## src/rtl/imem_loader_if.sv

```systemverilog
// Load-side and instruction-memory-side signals of imem_loader.
//   slave  : the loader (consumes the byte stream, drives memory/core control)
//   master : the environment (boot source, memory, core)
// Signals: start/in_valid/in_data/in_ready form the byte stream handshake;
// imem_we/imem_addr/imem_wdata form the memory write port; core_rst, done,
// error and words_loaded report load status.
interface imem_loader_if #(
    parameter int ADDR_W = 8
);
    logic              start;
    logic              in_valid;
    logic [7:0]        in_data;
    logic              in_ready;
    logic              imem_we;
    logic [ADDR_W-1:0] imem_addr;
    logic [31:0]       imem_wdata;
    logic              core_rst;
    logic              done;
    logic              error;
    logic [15:0]       words_loaded;

    modport slave (
        input  start, in_valid, in_data,
        output in_ready, imem_we, imem_addr, imem_wdata,
               core_rst, done, error, words_loaded
    );

    modport master (
        output start, in_valid, in_data,
        input  in_ready, imem_we, imem_addr, imem_wdata,
               core_rst, done, error, words_loaded
    );
endinterface

```

## src/rtl/imem_loader.sv

```systemverilog
// Boot-time instruction memory loader.
// Accepts a byte stream: 16-bit word count N (MSB first), 4*N instruction
// bytes (big-endian words), one XOR checksum byte over all preceding bytes.
// Words are written to addresses 0..N-1; the core is held in reset until the
// image is fully loaded and the checksum matches.
// Ports:
//   clk  - rising-edge clock
//   rst  - asynchronous active-low reset
//   ld   - imem_loader_if.slave (stream in, memory write port, status out)
module imem_loader #(
    parameter int ADDR_W = 8
) (
    input  logic         clk,
    input  logic         rst,
    imem_loader_if.slave ld
);
    localparam int unsigned DEPTH = 1 << ADDR_W;

    typedef enum logic [2:0] {
        S_IDLE, S_LEN_HI, S_LEN_LO, S_DATA, S_CHK, S_DONE, S_ERR
    } state_t;

    state_t            state_q, state_d;
    logic [15:0]       len_q, len_d;
    logic [7:0]        chk_q, chk_d;
    logic [23:0]       word_q, word_d;     // first three bytes of current word
    logic [1:0]        bcnt_q, bcnt_d;
    logic [15:0]       acc_q, acc_d;       // words accepted from the stream
    logic [15:0]       wl_q, wl_d;         // words actually written
    logic              we_q, we_d;
    logic [ADDR_W-1:0] addr_q, addr_d;
    logic [31:0]       wdata_q, wdata_d;
    logic              core_rst_q, core_rst_d;
    logic              done_q, done_d;
    logic              err_q, err_d;

    logic        in_ready;
    logic        take;
    logic [15:0] n_len;

    assign in_ready = (state_q == S_LEN_HI) || (state_q == S_LEN_LO) ||
                      (state_q == S_DATA)   || (state_q == S_CHK);
    assign take     = ld.in_valid && in_ready;
    assign n_len    = {len_q[15:8], ld.in_data};

    always_comb begin
        state_d = state_q;
        len_d   = len_q;
        chk_d   = chk_q;
        word_d  = word_q;
        bcnt_d  = bcnt_q;
        acc_d   = acc_q;
        wl_d    = we_q ? wl_q + 16'd1 : wl_q;
        we_d    = 1'b0;
        addr_d  = addr_q;
        wdata_d = wdata_q;

        case (state_q)
            S_IDLE, S_DONE, S_ERR: begin
                if (ld.start) begin
                    state_d = S_LEN_HI;
                    chk_d   = '0;
                    wl_d    = '0;
                    acc_d   = '0;
                    bcnt_d  = '0;
                end
            end
            S_LEN_HI: begin
                if (take) begin
                    len_d[15:8] = ld.in_data;
                    chk_d       = chk_q ^ ld.in_data;
                    state_d     = S_LEN_LO;
                end
            end
            S_LEN_LO: begin
                if (take) begin
                    len_d = n_len;
                    chk_d = chk_q ^ ld.in_data;
                    if (32'(n_len) > DEPTH)  state_d = S_ERR;
                    else if (n_len == 16'd0) state_d = S_CHK;
                    else                     state_d = S_DATA;
                end
            end
            S_DATA: begin
                if (take) begin
                    chk_d  = chk_q ^ ld.in_data;
                    word_d = {word_q[15:0], ld.in_data};
                    bcnt_d = bcnt_q + 2'd1;
                    if (bcnt_q == 2'd3) begin
                        // Write issues next cycle; the accepted-word count
                        // equals words_loaded at that point.
                        we_d    = 1'b1;
                        addr_d  = acc_q[ADDR_W-1:0];
                        wdata_d = {word_q, ld.in_data};
                        acc_d   = acc_q + 16'd1;
                        if (acc_q + 16'd1 == len_q) state_d = S_CHK;
                    end
                end
            end
            S_CHK: begin
                if (take) state_d = (ld.in_data == chk_q) ? S_DONE : S_ERR;
            end
            default: state_d = S_IDLE;
        endcase
    end

    // Status flags follow the next state; core reset releases only once the
    // loader has already sat in DONE for a cycle and is not restarting.
    assign done_d     = (state_d == S_DONE);
    assign err_d      = (state_d == S_ERR);
    assign core_rst_d = !((state_q == S_DONE) && (state_d == S_DONE));

    always_ff @(posedge clk or negedge rst) begin
        if (!rst) begin
            state_q    <= S_IDLE;
            len_q      <= '0;
            chk_q      <= '0;
            word_q     <= '0;
            bcnt_q     <= '0;
            acc_q      <= '0;
            wl_q       <= '0;
            we_q       <= 1'b0;
            addr_q     <= '0;
            wdata_q    <= '0;
            core_rst_q <= 1'b1;
            done_q     <= 1'b0;
            err_q      <= 1'b0;
        end else begin
            state_q    <= state_d;
            len_q      <= len_d;
            chk_q      <= chk_d;
            word_q     <= word_d;
            bcnt_q     <= bcnt_d;
            acc_q      <= acc_d;
            wl_q       <= wl_d;
            we_q       <= we_d;
            addr_q     <= addr_d;
            wdata_q    <= wdata_d;
            core_rst_q <= core_rst_d;
            done_q     <= done_d;
            err_q      <= err_d;
        end
    end

    assign ld.in_ready     = in_ready;
    assign ld.imem_we      = we_q;
    assign ld.imem_addr    = addr_q;
    assign ld.imem_wdata   = wdata_q;
    assign ld.core_rst     = core_rst_q;
    assign ld.done         = done_q;
    assign ld.error        = err_q;
    assign ld.words_loaded = wl_q;
endmodule

```

## src/flat_wrapper.sv

```systemverilog
// flat-port wrapper written by rule: the top's interface ports become plain ports
module imem_loader_flat 
#(
    parameter int ADDR_W = 8
)
  (clk, rst, ld_start, ld_in_valid, ld_in_data, ld_in_ready, ld_imem_we, ld_imem_addr, ld_imem_wdata, ld_core_rst, ld_done, ld_error, ld_words_loaded);
  imem_loader_if #(.ADDR_W(ADDR_W)) ld_i ();
  input  logic clk;
  input  logic rst;
  input wire logic [$bits(ld_i.start)-1:0] ld_start;
  input wire logic [$bits(ld_i.in_valid)-1:0] ld_in_valid;
  input wire logic [$bits(ld_i.in_data)-1:0] ld_in_data;
  output wire logic [$bits(ld_i.in_ready)-1:0] ld_in_ready;
  output wire logic [$bits(ld_i.imem_we)-1:0] ld_imem_we;
  output wire logic [$bits(ld_i.imem_addr)-1:0] ld_imem_addr;
  output wire logic [$bits(ld_i.imem_wdata)-1:0] ld_imem_wdata;
  output wire logic [$bits(ld_i.core_rst)-1:0] ld_core_rst;
  output wire logic [$bits(ld_i.done)-1:0] ld_done;
  output wire logic [$bits(ld_i.error)-1:0] ld_error;
  output wire logic [$bits(ld_i.words_loaded)-1:0] ld_words_loaded;
  assign ld_i.start = ld_start;
  assign ld_i.in_valid = ld_in_valid;
  assign ld_i.in_data = ld_in_data;
  assign ld_in_ready = ld_i.in_ready;
  assign ld_imem_we = ld_i.imem_we;
  assign ld_imem_addr = ld_i.imem_addr;
  assign ld_imem_wdata = ld_i.imem_wdata;
  assign ld_core_rst = ld_i.core_rst;
  assign ld_done = ld_i.done;
  assign ld_error = ld_i.error;
  assign ld_words_loaded = ld_i.words_loaded;
  imem_loader #(.ADDR_W(ADDR_W)) u_core (.clk(clk), .rst(rst), .ld(ld_i));
endmodule
```

## config.mk

```make
export PLATFORM = asap7
export DESIGN_NAME = imem_loader_flat
export DESIGN_NICKNAME = d
export VERILOG_FILES = /design/src/rtl/imem_loader_if.sv /design/src/rtl/imem_loader.sv /design/src/flat_wrapper.sv
export SDC_FILE = /design/constraint.sdc
export NUM_CORES = 1
export LEC_CHECK = 0
export BUFFER_PORTS_ARGS = -buffer_cell BUFx2_ASAP7_75t_R
export CAP_MARGIN = 10
export CORE_AREA = 1.5 1.5 15.9 21.8
export CORNER = TC
export CTS_CLUSTER_SIZE = 14
export DETAILED_ROUTE_END_ITERATION = 12
export DIE_AREA = 0 0 17.4 23.3
export HOLD_SLACK_MARGIN = 15.0
export PLACE_DENSITY = 0.55
export SLEW_MARGIN = 20
export SYNTH_ARGS = -nofsm -noshare
export SYNTH_HDL_FRONTEND = slang
export SYNTH_SLANG_ARGS = --single-unit
```

## constraint.sdc

```tcl
# times in ps, capacitances in fF
create_clock -name clk -period 490 [get_ports clk]
set_input_delay 49 -clock clk [delete_from_list [all_inputs] [get_ports clk]]
set_output_delay 49 -clock clk [all_outputs]
set_load 0.5 [all_outputs]
```

# ---- Yosys cells after proc, flatten, opt, wreduce, memory -nomap -nowiden
# Index checks and enable logic that the tools add are counted.
dict set report op_classes {
  mux 29
  n_eq_ne 15
  add_sub_neg 3
  bitwise 2
  n_lt_le_gt_ge 1
  n_reduce_logical 19
}
# op count
set op_table {}
lappend op_table {{16-bit two-way mux} 6}
lappend op_table {{16-bit by 1-bit adder with 16-bit output, second input constant} 2}
lappend op_table {{16-bit case mux with 2 select lines} 1}
lappend op_table {{8-bit case mux with 2 select lines} 2}
lappend op_table {{3-bit two-way mux} 9}
lappend op_table {{8-bit two-way mux} 3}
lappend op_table {{16-bit equality test} 1}
lappend op_table {{16-bit by 9-bit greater-than comparator with 1-bit output, second input constant} 1}
lappend op_table {{16-bit zero test} 1}
lappend op_table {{3-bit equality test, second input constant} 5}
lappend op_table {{3-bit case mux with 5 select lines} 1}
lappend op_table {{3-bit AND reduction} 4}
lappend op_table {{8-bit equality test} 1}
lappend op_table {{8-bit XOR} 1}
lappend op_table {{3-bit by 2-bit equality test with 1-bit output, second input constant} 2}
lappend op_table {{2-bit two-way mux} 3}
lappend op_table {{3-bit OR reduction} 2}
lappend op_table {{2-bit by 1-bit != test with 1-bit output, second input constant} 2}
lappend op_table {{2-bit != test, second input constant} 2}
lappend op_table {{2-bit case mux with 2 select lines} 1}
lappend op_table {{2-bit AND reduction} 2}
lappend op_table {{4-bit AND reduction} 1}
lappend op_table {{2-bit nonzero test} 2}
lappend op_table {{3-bit by 1-bit equality test with 1-bit output, second input constant} 1}
lappend op_table {{8 further kinds} 13}
dict set report word_totals {
  in_bits 12
  word_cells 83
  output_inout_bits 61
  ff_bits 129
}

# ---- Longest topological paths before layout
# Gate-level depths: netlist of the first run.
dict set report depth {
  ltp_word 10
  depth_mapped 11
  mapped_depth_nobuf 7
}

# ---- Worst setup path after synthesis of the first run
# Ideal clock, no wire load.
dict set report synth_timing {
  path_kind {reg-to-reg}
  from {register u_core.acc_q[3]}
  to {register u_core.done_q, in the netlist u_core.ld.done}
  t_required_ps 471.2
  stages_incl_launch_ff 9
  setup_time_ps 18.8
  slack_ps 91.2
  period_less_slack_ps 398.8
  path_buffers 1
  arrival_ps 380.0
  cell_sequence {DFFASRHQNx1 -> OR4x2 -> OR3x1 -> BUFx6f -> OR5x1 -> XNOR2x1 -> OR5x1 -> NOR3x1 -> OA21x2}
}
dict set report synth_via {
  elab_chain_len 7
}
# item line
set synth_rtl {}
lappend synth_rtl {{start, declared} imem_loader.sv:28} ;# logic [15:0] acc_q, acc_d;
lappend synth_rtl {{start signal, assigned} imem_loader.sv:120} ;# acc_q <= '0;
lappend synth_rtl {{start signal, assigned} imem_loader.sv:134} ;# acc_q <= acc_d;
lappend synth_rtl {{16-bit by 1-bit adder with 16-bit output} imem_loader.sv:96} ;# if (acc_q + 16'd1 == len_q) state_d = S_CHK;
lappend synth_rtl {{16-bit equality test} imem_loader.sv:96}
lappend synth_rtl {{3-bit two-way mux} imem_loader.sv:96}
lappend synth_rtl {{3-bit two-way mux} imem_loader.sv:89} ;# if (bcnt_q == 2'd3) begin
lappend synth_rtl {{3-bit two-way mux} imem_loader.sv:85} ;# if (take) begin
lappend synth_rtl {{3-bit case mux with 5 select lines} imem_loader.sv:58} ;# case (state_q)
lappend synth_rtl {{3-bit equality test} imem_loader.sv:109} ;# assign done_d = (state_d == S_DONE);
lappend synth_rtl {{named net u_core.done_d} imem_loader.sv:34} ;# logic done_q, done_d;
lappend synth_rtl {{end signal, assigned} imem_loader.sv:140} ;# done_q <= done_d;
lappend synth_rtl {{end, declared} imem_loader.sv:34}
# The timed path passes the listed nets, and every way through them passes these cells.
# A chain may end at the register's enable or synchronous reset.

# ---- Worst setup path after layout of the first run
dict set report layout_timing {
  from {register u_core.acc_q[1]}
  to {register u_core.done_q, in the netlist u_core.ld.done}
}
# Same word-level chain as after synthesis.

==> flow_results.org, run 1 <==
** STA
- In the post-route analysis, the smallest setup slack over all paths is roughly 53 ps.
- Setup repair after global routing left no endpoint under its margin.
- Clock skew on the completed layout was measured at between 9 and 10 ps.
- Minimum clock period after layout :: 437 ps
- Setup total negative slack on the finished layout was measured at 0 ps.
- At the pin with the least slew margin, the transition time is 128 ps.
- Number of setup violations in the final report :: 0
- The final hold violation count was 0.
- Final critical-path share of the clock period :: between 80% and 90%
- Rel. slew slack :: 59.9%
- The max-slew violation total from the final report came to 0.
- Timing would allow up to 2290 MHz.

** Drt
- Routed wire length on M4 :: between 100 and 150 um
- After detailed routing, the number of remaining DRC violations is 0.
- For this block, the initial DRC count from the detailed router was 149.
- Uppermost layer routed :: M5
- Final routed wirelength across all metal layers :: about 1.9 mm
- Detailed-routing wirelength on M2 :: just under 800 um
- Using the TritonRoute via totals, the vias-per-cell ratio works out to 6.12.
- The routed design uses 958 um of M3 wire.
- After detailed routing, the average wire length per cell comes to ~1.9 um.
- The first TritonRoute pass finished after 4 iterations.
- Number of routed nets with antenna violations :: 0
- Routed vias :: 6283

** Worst setup path
- The largest individual stage delay along the critical path comes from the cell DFFASRHQNx1_ASAP7_75t_R.
- The signal on the critical path passes through OR4x2 -> OR3x1 -> OR5x1 -> XNOR2x1 -> OR5x1 -> NOR3x1 -> OA21x2.
- Cell seen most often among critical-path stages :: OR5x1_ASAP7_75t_R
- STA classifies the critical path endpoint as a flip-flop.
- The worst setup path is of the reg2reg kind.
- Startpoint types :: flip-flop
- Biggest fanout along the worst timing path :: 8
- Arrival time reported for the critical path endpoint :: 501 ps
- For this run, the slowest stage of the critical path takes ~85 ps.
- Required time of the critical path :: 554 ps

** Finish
- Number of antenna diodes :: 0
- Share of cells above drive strength 1 :: 31.4%
- Non-filler cells, final :: 1026
- In the final design database the tool counted 877 nets.
- From synthesis to final layout, the design area changed by 20.8%.
- After filler insertion, the fill cell instance count of the layout stands at ~1500.
- In the layout the commonest cells are DFFASRHQNx1_ASAP7_75t_R (129), TIEHIx1_ASAP7_75t_R (129), BUFx2_ASAP7_75t_R (92).

** CTS
- Clock-pin slew reported for the worst setup and hold paths after clock tree synthesis :: 17 ps
- Clock sink count :: 129
- Largest buffer count on any clock path :: 2
- The later pin in the worst-skew pair is clocked with a latency of roughly 89 ps.
- H-tree Lvls :: 4
- TritonCTS built the clock tree.
- Buffers added to address setup during post-CTS repair amount to 0.
- Total of hold buffers inserted after clock tree synthesis :: 13
- The number of gates resized after CTS was 0.
- Clock tree synthesis selected as its root buffer the cell BUFx4_ASAP7_75t_R.
- In this run, CTS created clock tree buffers numbering 17.

** Power
- Summed over all cells, the static leakage comes to ~87 nW.
- IR analysis of the VDD net gives a maximum drop of approximately 0.0024 V.
- Power spread over the standard cell area amounts to 10200 nW/um^2.
- After layout, the design draws a total of roughly 0.0012 W.

** Yosys
- In this run the cell area of the synthesized design comes to a little under 100 sq um.
- For this run, the number of Yosys warnings is 1.
- After synthesis, the cell types taking the most area are DFFASRHQNx1_ASAP7_75t_R (50%), OA21x2_ASAP7_75t_R (5.6%), AO21x1_ASAP7_75t_R (5.5%), NAND2x1_ASAP7_75t_R (4.9%), INVx1_ASAP7_75t_R (3.7%).
- In the synthesized netlist, the number of instances is 659.
- After synthesis, the mean cell area works out to 0.147 sq um.
- Register area share after synthesis :: about 50%
- The synthesized design contains 129 register bits.
- Primary flip-flop cell chosen by synthesis mapping :: DFFASRHQNx1_ASAP7_75t_R
- FFs w/ async S/R, synth :: 100%
- Counting distinct cell types in the post-synthesis netlist gives 34.
- Summed over its instances, the top area cell type makes up 50.4% of the synthesized netlist area.
- Leading area contributor after synthesis :: DFFASRHQNx1_ASAP7_75t_R

** Placement
- Routability cong. :: 0.518
- Worst-case setup slack after placement :: 65.9 ps
- Input and output buffers added on the ports amount to 72.
- Cell count after placement :: 972
- Placed wire-length estimate :: 1.30 mm

** Floorplanning
- For this configuration, the core starts out at a cell density of 33.8%.
- The floorplan step defined a die boundary enclosing 405 sq um.
- IO Pins :: 73
- From left edge to right edge, the die measures 17.4 um.
- The region available for standard cell placement spans 287 sq um.
- Die height :: 23.3 um
- In this run the core area contains 74 standard-cell rows.

** GRT
- Global routing used 5.88% of the available tracks across all layers.
- Leftover overflow at the end of global routing :: 0
- Number of global-route vias before repair :: slightly below 6000
- The first global-routing pass estimated 3.01 mm of wire.
- Pin count of the biggest net entering global routing :: 96

** Status
- The run finished with clean final reports.

** Job
- The tool flagged a number of max-cap violations equal to 0.

** Min path
- Worst min-delay path category :: in2reg
[critical path: cells and delay by family (launching register included)]
family	cells	cell delay, ps
AOI/OAI and AO/OA	1	29
xor gates and xnor gates	1	30
DFF	1	85
and+or+nand+nor	5	267
[kinds of logic (layout without fill, tap and decap cells)]
group	Yosys count	count (layout)	share of synthesized area (%)
AND/OR/NAND/NOR	205	205	19.4
flip-flops	129	129	50.4
XOR/XNOR	31	31	5.15
buffers and inverters	127	218	7.24
adder cells (fa/ha/maj)	1	1	0.135
AO/OA/AOI/OAI	165	165	17.6
other	1	129	0.0451
[cells in the mapped netlist, drive strengths merged, types with 3 or more instances]
library cell	number
NAND2	54
OR3	21
OAI21	13
AND2	38
OR5	6
AO21	61
AND4	5
BUF	44
AO32	3
NAND3	3
NOR2	26
DFFASRHQN	129
OAI22	9
AOI21	19
OR2	15
OR4	10
XNOR2	16
INV	83
AND3	23
AO221	3
XOR2	15
OA21	53
[layout make-up]
| class | instances | area [sq um] | area share [%] |
|---|---|---|---|
| clock inverters | 9 | 0.816 | 0.696 |
| inverters | 83 | 3.66 | 3.12 |
| flip-flops and latches | 129 | 48.9 | 41.7 |
| clock buffers | 23 | 4.46 | 3.81 |
| multi-input cells | 402 | 41.1 | 35.0 |
| tie cells | 129 | 5.64 | 4.81 |
| well taps | 148 | 4.32 | 3.68 |
| repair buffers | 103 | 8.40 | 7.16 |
[state kept, by name, indices dropped and copies added, names as in the netlist]
register	flops
u_core.ld.imem_addr	8
u_core.ld.imem_wdata	32
u_core.acc_q	16
u_core.ld.imem_we	1
u_core.ld.core_rst	1
u_core.word_q	24
u_core.state_q	3
u_core.bcnt_q	2
u_core.chk_q	8
u_core.ld.error	1
u_core.ld.done	1
u_core.len_q	16
u_core.ld.words_loaded	16
[per-layer routing]
metal	GRT usage [%]	vias to the layer above
M1	-	2433
M2	13.0	3556
M3	11.9	245
M4	2.05	49
M5	1.77	0
M6	0	0
M7	0	-
[path summary, 6_finish.rpt]
| check | end | start | slack (ps) | cells after the start |
|---|---|---|---|---|
| setup reg to reg | u_core.ld.done | u_core.acc_q[1] | 53 | 7 |
| max in group asynchronous | u_core.ld.words_loaded[4] | rst | 346 | 6 |
| setup / recovery | u_core.ld.done | u_core.acc_q[1] | 53 | 7 |
| hold / removal | u_core.len_q[14] | ld_in_data[6] | 20 | 3 |
| min in group asynchronous | u_core.word_q[6] | rst | 21 | 4 |
| hold reg to reg | u_core.ld.imem_addr[4] | u_core.ld.imem_addr[4] | 58 | 1 |
[through the flow]
step / instance area [sq um] / utilization, % / hold slack, ps
floorplan: 103 / - / 22.3
global placement: 110 / 38.2 / 58.4
detailed placement: 110 / 38.2 / 59.2
CTS: 116 / 40.4 / 15.2
global route: 117 / 40.9 / 15.2
finish: 117 / 40.9 / 19.6
[power by group]
part / internal (W) / total (W) / switching, W / leakage [nW]
clock: 0.000196 / 0.000330 / 0.000134 / 7.61
combinational: 0.000221 / 0.000402 / 0.000181 / 59.4
sequential: 0.000374 / 0.000465 / 0.0000905 / 20.4
No activity file was read; power rests on OpenSTA's default activity.
==> run 2, diff against run 1 <==
--- a/config.mk
+++ b/config.mk
@@ -9,6 +9,7 @@
 export CAP_MARGIN = 10
 export CORE_AREA = 1.5 1.5 15.9 21.8
 export CORNER = TC
+export CTS_BUF_LIST = BUFx2_ASAP7_75t_R
 export CTS_CLUSTER_SIZE = 14
 export DETAILED_ROUTE_END_ITERATION = 12
 export DIE_AREA = 0 0 17.4 23.3
==> flow_results.org, run 2 (synthesis gave the netlist of run 1 again) <==
** Status
- Result of the run :: completed

** CTS
- Clk Latency, worst-skew pair :: 87 ps
- CTS Buf Count :: 17
- Resized cells post-CTS :: 0
- Clock sink count :: between 100 and 150
- The H-tree was split into 4 levels.
- Counting along the longest clock path gives a buffer depth of 2.
- After clock tree synthesis, the clock-pin slew on the worst setup and hold paths is 37 ps.
- CTS tree :: done
- CTS root buf :: BUFx2_ASAP7_75t_R
- Setup Fix Bufs, Post-CTS :: 0

** GRT
- Global routing usage summed across all routing layers :: 6.01%
- First-pass GRT wire length :: 3.07 mm
- Leftover overflow at the end of global routing :: 0
- The number of global-route vias before repair was 5920.
- Entering global routing, the biggest net connects 96 pins.

** STA
- After layout, the worst path uses 89.1% of the clock period.
- Across the routed clock network, the largest skew measured is 7.66 ps.
- The final hold violation count came to 0.
- Derived from the worst setup path, the maximum achievable clock frequency is 2290 MHz.
- In the post-route analysis, the smallest setup slack over all paths is 53.6 ps.
- Number of setup violations in the final report :: 0
- Pins over their slew limit :: 0
- RSZ-0062 raised after global routing :: false
- Minimum clock period after layout :: 436 ps
- The worst pin sits at a relative slew slack of 59.5%.
- Measured slew at the worst slew-check pin :: between 100 and 150 ps
- Fin Setup TNS :: 0 ps

** Finish
- From synthesis to final layout, the design area changed by 18.7%.
- Share of cells above drive strength 1 :: 32.4%
- Final core occ :: 40.1%
- Area taken by flip-flops and latches :: between 40 and 50 sq um
- The layout has 1497 filler cells.
- Final layout net count :: a little under 900
- In the layout the commonest cells are DFFASRHQNx1_ASAP7_75t_R (129), TIEHIx1_ASAP7_75t_R (129), BUFx2_ASAP7_75t_R (121).
- Once layout is done, the placed cells without fillers occupy about 120 sq um.
- Number of flip-flops under the largest register name :: 32
- Number of antenna diodes :: 0
- Summing all multi-input logic gate instances after layout gives a little over 40 sq um.

** Drt
- The detailed router finished its first iteration with 127 violations.
- For this run, the detailed router's first-pass iteration total came to 2.
- For this run, design rule violations remaining after detail routing come to 0.
- Routed vias :: 6298
- After detailed routing, the average wire length per cell comes to ~1.9 um.
- After detailed routing, the total wire length is 1.95 mm.
- After detailed routing, the number of vias per cell comes to 6.07.
- Number of routed nets with antenna violations :: 0

** Worst setup path
- Arrival time reported for the critical path endpoint :: 505 ps
- Following the worst setup path forward leads to its endpoint at u_core.ld.error.
- The worst setup path is launched from a flip-flop.
- Worst R2R Path Depth :: 7
- The critical path in this run is classified as reg2reg.
- STA puts the critical path data required time at around 560 ps.
- Flop-to-flop setup slack :: 54 ps
- The startpoint identified for the worst register-to-register timing path is u_core.acc_q[1].
- Biggest fanout along the worst timing path :: 8
- Critical Path End Type :: flip-flop
- Launching element of the worst setup path :: u_core.acc_q[1]
- End of the worst register-to-register path :: u_core.ld.error

** Placement
- In this run the cell area measured after placement is 110 sq um.
- Routability cong. :: just over 0.5
- Worst-case setup slack after placement :: ~66 ps
- Buffers added on ports :: 72
- Detailed placement finished with a half-perimeter wire length of 1.30 mm.

** Power
- VDD sags by at most 0.00212 V.
- Power density cells :: around 9000 nW/um^2
- Leakage power :: 82.9 nW

** Floorplanning
- Once the floorplan was initialized, standard cells occupied 33.8% of the core.
- The core region is 287 sq um.
- Placement row count :: 74
- IO Pins :: 73
- Die area :: 405 sq um
- Horizontal die dimension :: 17.4 um
- Measured along the y axis, the die boundary spans 23.3 um.

** Min path
- In this run the worst hold path is classified as in2reg.

** Job
- Number of violations of the max-capacitance limit :: 0
-- run 2: changes by cell type in the layout (fill, tap and decap cells not counted) --
cell / change
BUFx2_ASAP7_75t_R: +29
BUFx10_ASAP7_75t_R: -21
BUFx24_ASAP7_75t_R: -1
BUFx4_ASAP7_75t_R: -1
BUFx16f_ASAP7_75t_R: +1
INVx2_ASAP7_75t_R: +5
-- run 2: layer usage --
layer  track usage [%]  wire length [um]  vias up
M7                   0                 0        -
M6                   0                 0        0
M4                1.96               126       53
M5                1.95                47        0
M3                12.4               996      246
M1                   -                 -     2457
M2                13.0               779     3542
-- run 2: area by class of cell --
| type | count | area share, % |
|---|---|---|
| Sequential cell | 129 | 42.5 |
| Multi-Input combinational cell | 402 | 35.7 |
| Timing Repair Buffer | 115 | 7.95 |
| Tie cell | 129 | 4.90 |
| Tap cell | 148 | 3.75 |
| Inverter | 83 | 3.18 |
| Clock buffer | 18 | 1.14 |
| Clock inverter | 14 | 0.962 |
-- run 2: through the flow --
step           instances  hold slack, ps  power [W]
6_report            1038            29.6    0.00104
3_3_place_gp         972            58.4   0.000869
5_1_grt             1038            19.3    0.00108
4_1_cts             1030            16.2    0.00104
3_5_place_dp         972            59.2   0.000871
2_1_floorplan        787            22.3   0.000799
-- run 2: critical path, cell delays in order, from the launching register on --
cell and delay [ps]:
DFFASRHQNx1_ASAP7_75t_R 91, OR4x2_ASAP7_75t_R 65, OR3x1_ASAP7_75t_R 56, OR5x1_ASAP7_75t_R 68, XNOR2x1_ASAP7_75t_R 30, OR5x1_ASAP7_75t_R 52, NOR3x1_ASAP7_75t_R 27, OA21x2_ASAP7_75t_R 29
-- run 2: worst min-delay path by stage --
stage	to	cells after the start	start
after global routing	u_core.ld.imem_wdata[1]	5	ld_in_data[1]
after detailed placement	u_core.ld.imem_addr[4]	1	u_core.ld.imem_addr[4]
final	u_core.chk_q[2]	5	ld_in_data[2]
after floorplan	u_core.ld.core_rst	0	rst
after CTS	u_core.ld.error	5	ld_start
after global placement	u_core.ld.imem_addr[2]	1	u_core.ld.imem_addr[2]
-- run 2: power breakdown --
part | internal [W] | switching [W] | total (W)
Combinational | 0.000222 | 0.000183 | 0.000405
Clock | 0.0000487 | 0.000123 | 0.000172
Sequential | 0.000371 | 0.0000903 | 0.000461
Total | 0.000642 | 0.000396 | 0.00104
-- run 2: repair_timing --
action                                  4_1_cts  5_1_grt
hold endpoints to repair                    100       28
endpoints found under the setup margin        0        0
hold buffers                                 26        6
==> run 3, diff against run 2 <==
--- a/config.mk
+++ b/config.mk
@@ -6,13 +6,12 @@
 export NUM_CORES = 1
 export LEC_CHECK = 0
 export BUFFER_PORTS_ARGS = -buffer_cell BUFx2_ASAP7_75t_R
-export CAP_MARGIN = 10
-export CORE_AREA = 1.5 1.5 15.9 21.8
+export CORE_AREA = 1 1 15.4 21.3
 export CORNER = TC
 export CTS_BUF_LIST = BUFx2_ASAP7_75t_R
 export CTS_CLUSTER_SIZE = 14
 export DETAILED_ROUTE_END_ITERATION = 12
-export DIE_AREA = 0 0 17.4 23.3
+export DIE_AREA = 0 0 16.4 22.3
 export HOLD_SLACK_MARGIN = 15.0
 export PLACE_DENSITY = 0.55
 export SLEW_MARGIN = 20
==> flow_results.org, run 3 (synthesis gave the netlist of run 1 again) <==
** Worst setup path
- Along the worst path, the maximum fanout reaches 8.
- The worst register-to-register path begins at u_core.acc_q[3].
- For this design, the slowest cell found on the critical path is DFFASRHQNx1_ASAP7_75t_R.
- The worst setup path is captured at a flip-flop.
- Measured in cells, the most critical reg-to-reg path has a length of 7.
- Crit path cell chain :: OR4x2 -> OR3x1 -> OR5x1 -> XNOR2x1 -> OR5x1 -> NOR3x1 -> OA21x2
- At the worst endpoint, the arrival time is 501 ps.
- Together, buffers and inverters on the worst path number 0.
- The kind of cell with the highest combined delay along the critical path is simple AND/OR/NAND/NOR gates.
- The endpoint identified for the worst register-to-register timing path is u_core.ld.done.
- For the worst setup path, the data required time is approximately 560 ps.
- The critical path in this run is classified as reg2reg.
- Cell seen most often among critical-path stages :: OR5x1_ASAP7_75t_R
- Flop-to-flop setup slack :: about 59 ps
- On the worst path, the slowest cell contributes a delay of 89 ps.
- Startpoint types :: flip-flop

** Finish
- From synthesis to final layout, the design area changed by 19.1%.
- The repair_antennas step left the layout with diodes totalling 0.
- Commonest non-fill, non-tap cells in the layout :: DFFASRHQNx1_ASAP7_75t_R (129), TIEHIx1_ASAP7_75t_R (129), BUFx2_ASAP7_75t_R (117)
- Share of cells above drive strength 1 :: 32.0%
- The register with the most flip-flops in the layout has 32 of them.
- Cells fill 40.3% of the core in the end.
- At the end of the flow, the number of nets in the layout was 884.
- After filler insertion, the fill cell instance count of the layout stands at ~1500.
- After the flow finishes, the layout carries non-filler instances totaling 1033.

** GRT
- For this run, the total global-route usage over all layers was measured as 6.74%.
- Number of global-route vias before repair :: between 5000 and 6000
- Entering global routing, the biggest net connects 63 pins.
- The first global-routing pass estimated 3.07 mm of wire.
- After global routing the overflow that remains totals 0.

** Placement
- Routability cong. :: 0.518
- Counting tap cells, the placed design contains a total of 971 instances.
- Detailed placement finished with a half-perimeter wire length of around 1.3 mm.
- Input and output buffers added on the ports amount to 72.

** CTS
- The clock passes through at most 2 buffers.
- CTS built an H-tree with a depth of 4.
- Buffers inserted during clock tree synthesis total 17.
- TritonCTS built the clock tree.
- Clk Latency, worst-skew pair :: 89 ps
- The clock net in this run drives a total of approximately 130 sinks.
- After clock tree synthesis, the clock-pin slew on the worst setup and hold paths is 45 ps.
- CTS root buf :: BUFx2_ASAP7_75t_R

** Drt
- After detailed routing, the average wire length per cell comes to 1.89 um.
- After detailed routing, the total wire length is approximately 2.0 mm.
- The detailed router placed roughly 6400 vias in this run.
- For this run, design rule violations remaining after detail routing come to 0.
- Average vias per placed instance :: 6.15
- Number of routed nets with antenna violations :: 0
- First-iteration detailed-routing DRC count :: 100
- The first TritonRoute pass finished after 3 iterations.
- In the final routing, the length of wire on M2 measures 735 um.
- Summed over all nets, wire length on M4 after detailed routing comes to 143 um.
- Routed length on M3 :: slightly above 1 mm

** STA
- After layout, the minimum clock period comes to around 430 ps.
- Final clock skew :: 8.48 ps
- Final critical-path share of the clock period :: 87.9%
- For the pin with the worst max-slew slack, the measured transition is 111 ps.
- Max Clk Rate :: 2320 MHz
- Pins over their slew limit :: 0
- Final Hold Violating Endpoints :: 0
- RSZ-0062 raised after global routing :: false
- Fin Setup TNS :: 0 ps
- Worst hold slack after final layout :: 26.0 ps
- Rel. slew slack :: 65.3%
- Number of setup violations in the final report :: 0

** Min path
- The startpoint identified for the worst hold timing path is ld_in_data[7].
- Counting instances, the worst hold path has a depth of 5.
- Endpoint with the worst hold slack :: u_core.chk_q[7]
- In this run the worst hold path is classified as in2reg.

** Floorplanning
- Row generation in the floorplan step produced 74 rows.
- Horizontal die dimension :: 16.4 um
- Measured along the y axis, the die boundary spans about 22 um.
- Once the floorplan was initialized, standard cells occupied 33.8% of the core.
- CORE AREA :: between 200 and 300 sq um
- Pin placement for this block handled 73 I/O pins.
- The die covers 366 sq um.

** Power
- Summed over all cells, the static leakage comes to 82.2 nW.
- Power density cells :: 9130 nW/um^2
- Total power for the finished layout comes to ~0.0011 W.
- The worst-case IR drop observed on VDD is 0.00218 V.

** Job
- Across the run, the number of max-cap violations was 0.

** Status
- The run finished with clean final reports.
[run 3: worst max path at each step]
stage	start	to	cells past startpoint
finish	u_core.acc_q[3]	u_core.ld.done	7
global route	u_core.acc_q[3]	u_core.ld.error	7
CTS	u_core.acc_q[3]	u_core.ld.done	7
detailed placement	u_core.acc_q[3]	u_core.ld.done	7
global placement	u_core.acc_q[3]	u_core.ld.error	7
floorplan	u_core.acc_q[3]	u_core.ld.done	8
[run 3: final cells by class]
cell class                 count  area, sq um  share of cell area, %
clock buffer                  17         1.24                   1.07
multi-input combinational    402         41.1                   35.5
inverter                      83         3.66                   3.17
clock inverter                15         2.35                   2.03
sequential                   129         48.9                   42.3
tap                          148         4.32                   3.74
tie                          129         5.64                   4.88
timing repair buffer         110         8.38                   7.26
[run 3: timing repair]
action / in CTS / in global routing
hold buffers: 30 / 0
setup buffers: 0 / 0
hold endpoints to repair: 115 / 0
endpoints found under the setup margin: 0 / 0
[run 3: layer usage]
metal / vias to the layer above / GRT usage [%] / part of all wire (%)
M7: - / 0 / 0
M6: 0 / 0 / 0
M5: 0 / 2.21 / 2.6
M4: 38 / 2.14 / 7.3
M3: 244 / 13.9 / 53
M2: 3620 / 14.6 / 38
M1: 2448 / - / -
[run 3: power by group]
part,switching [W],internal (W)
Sequential,0.0000896,0.000370
Clock,0.000139,0.0000539
Combinational,0.000182,0.000220
[run 3: through the flow]
stage / setup WS, ps / cell area (sq um)
after floorplan: 91.2 / 103
after global placement: 70.2 / 110
after detailed placement: 68.1 / 110
after CTS: 56.9 / 116
after global routing: 47.9 / 116
final: 59.2 / 116
[run 3: tightest hold or removal path: stages]
cell and delay, ps:
BUFx2_ASAP7_75t_R 13, BUFx2_ASAP7_75t_R 16, BUFx2_ASAP7_75t_R 25, OA21x2_ASAP7_75t_R 26, OAI22x1_ASAP7_75t_R 9
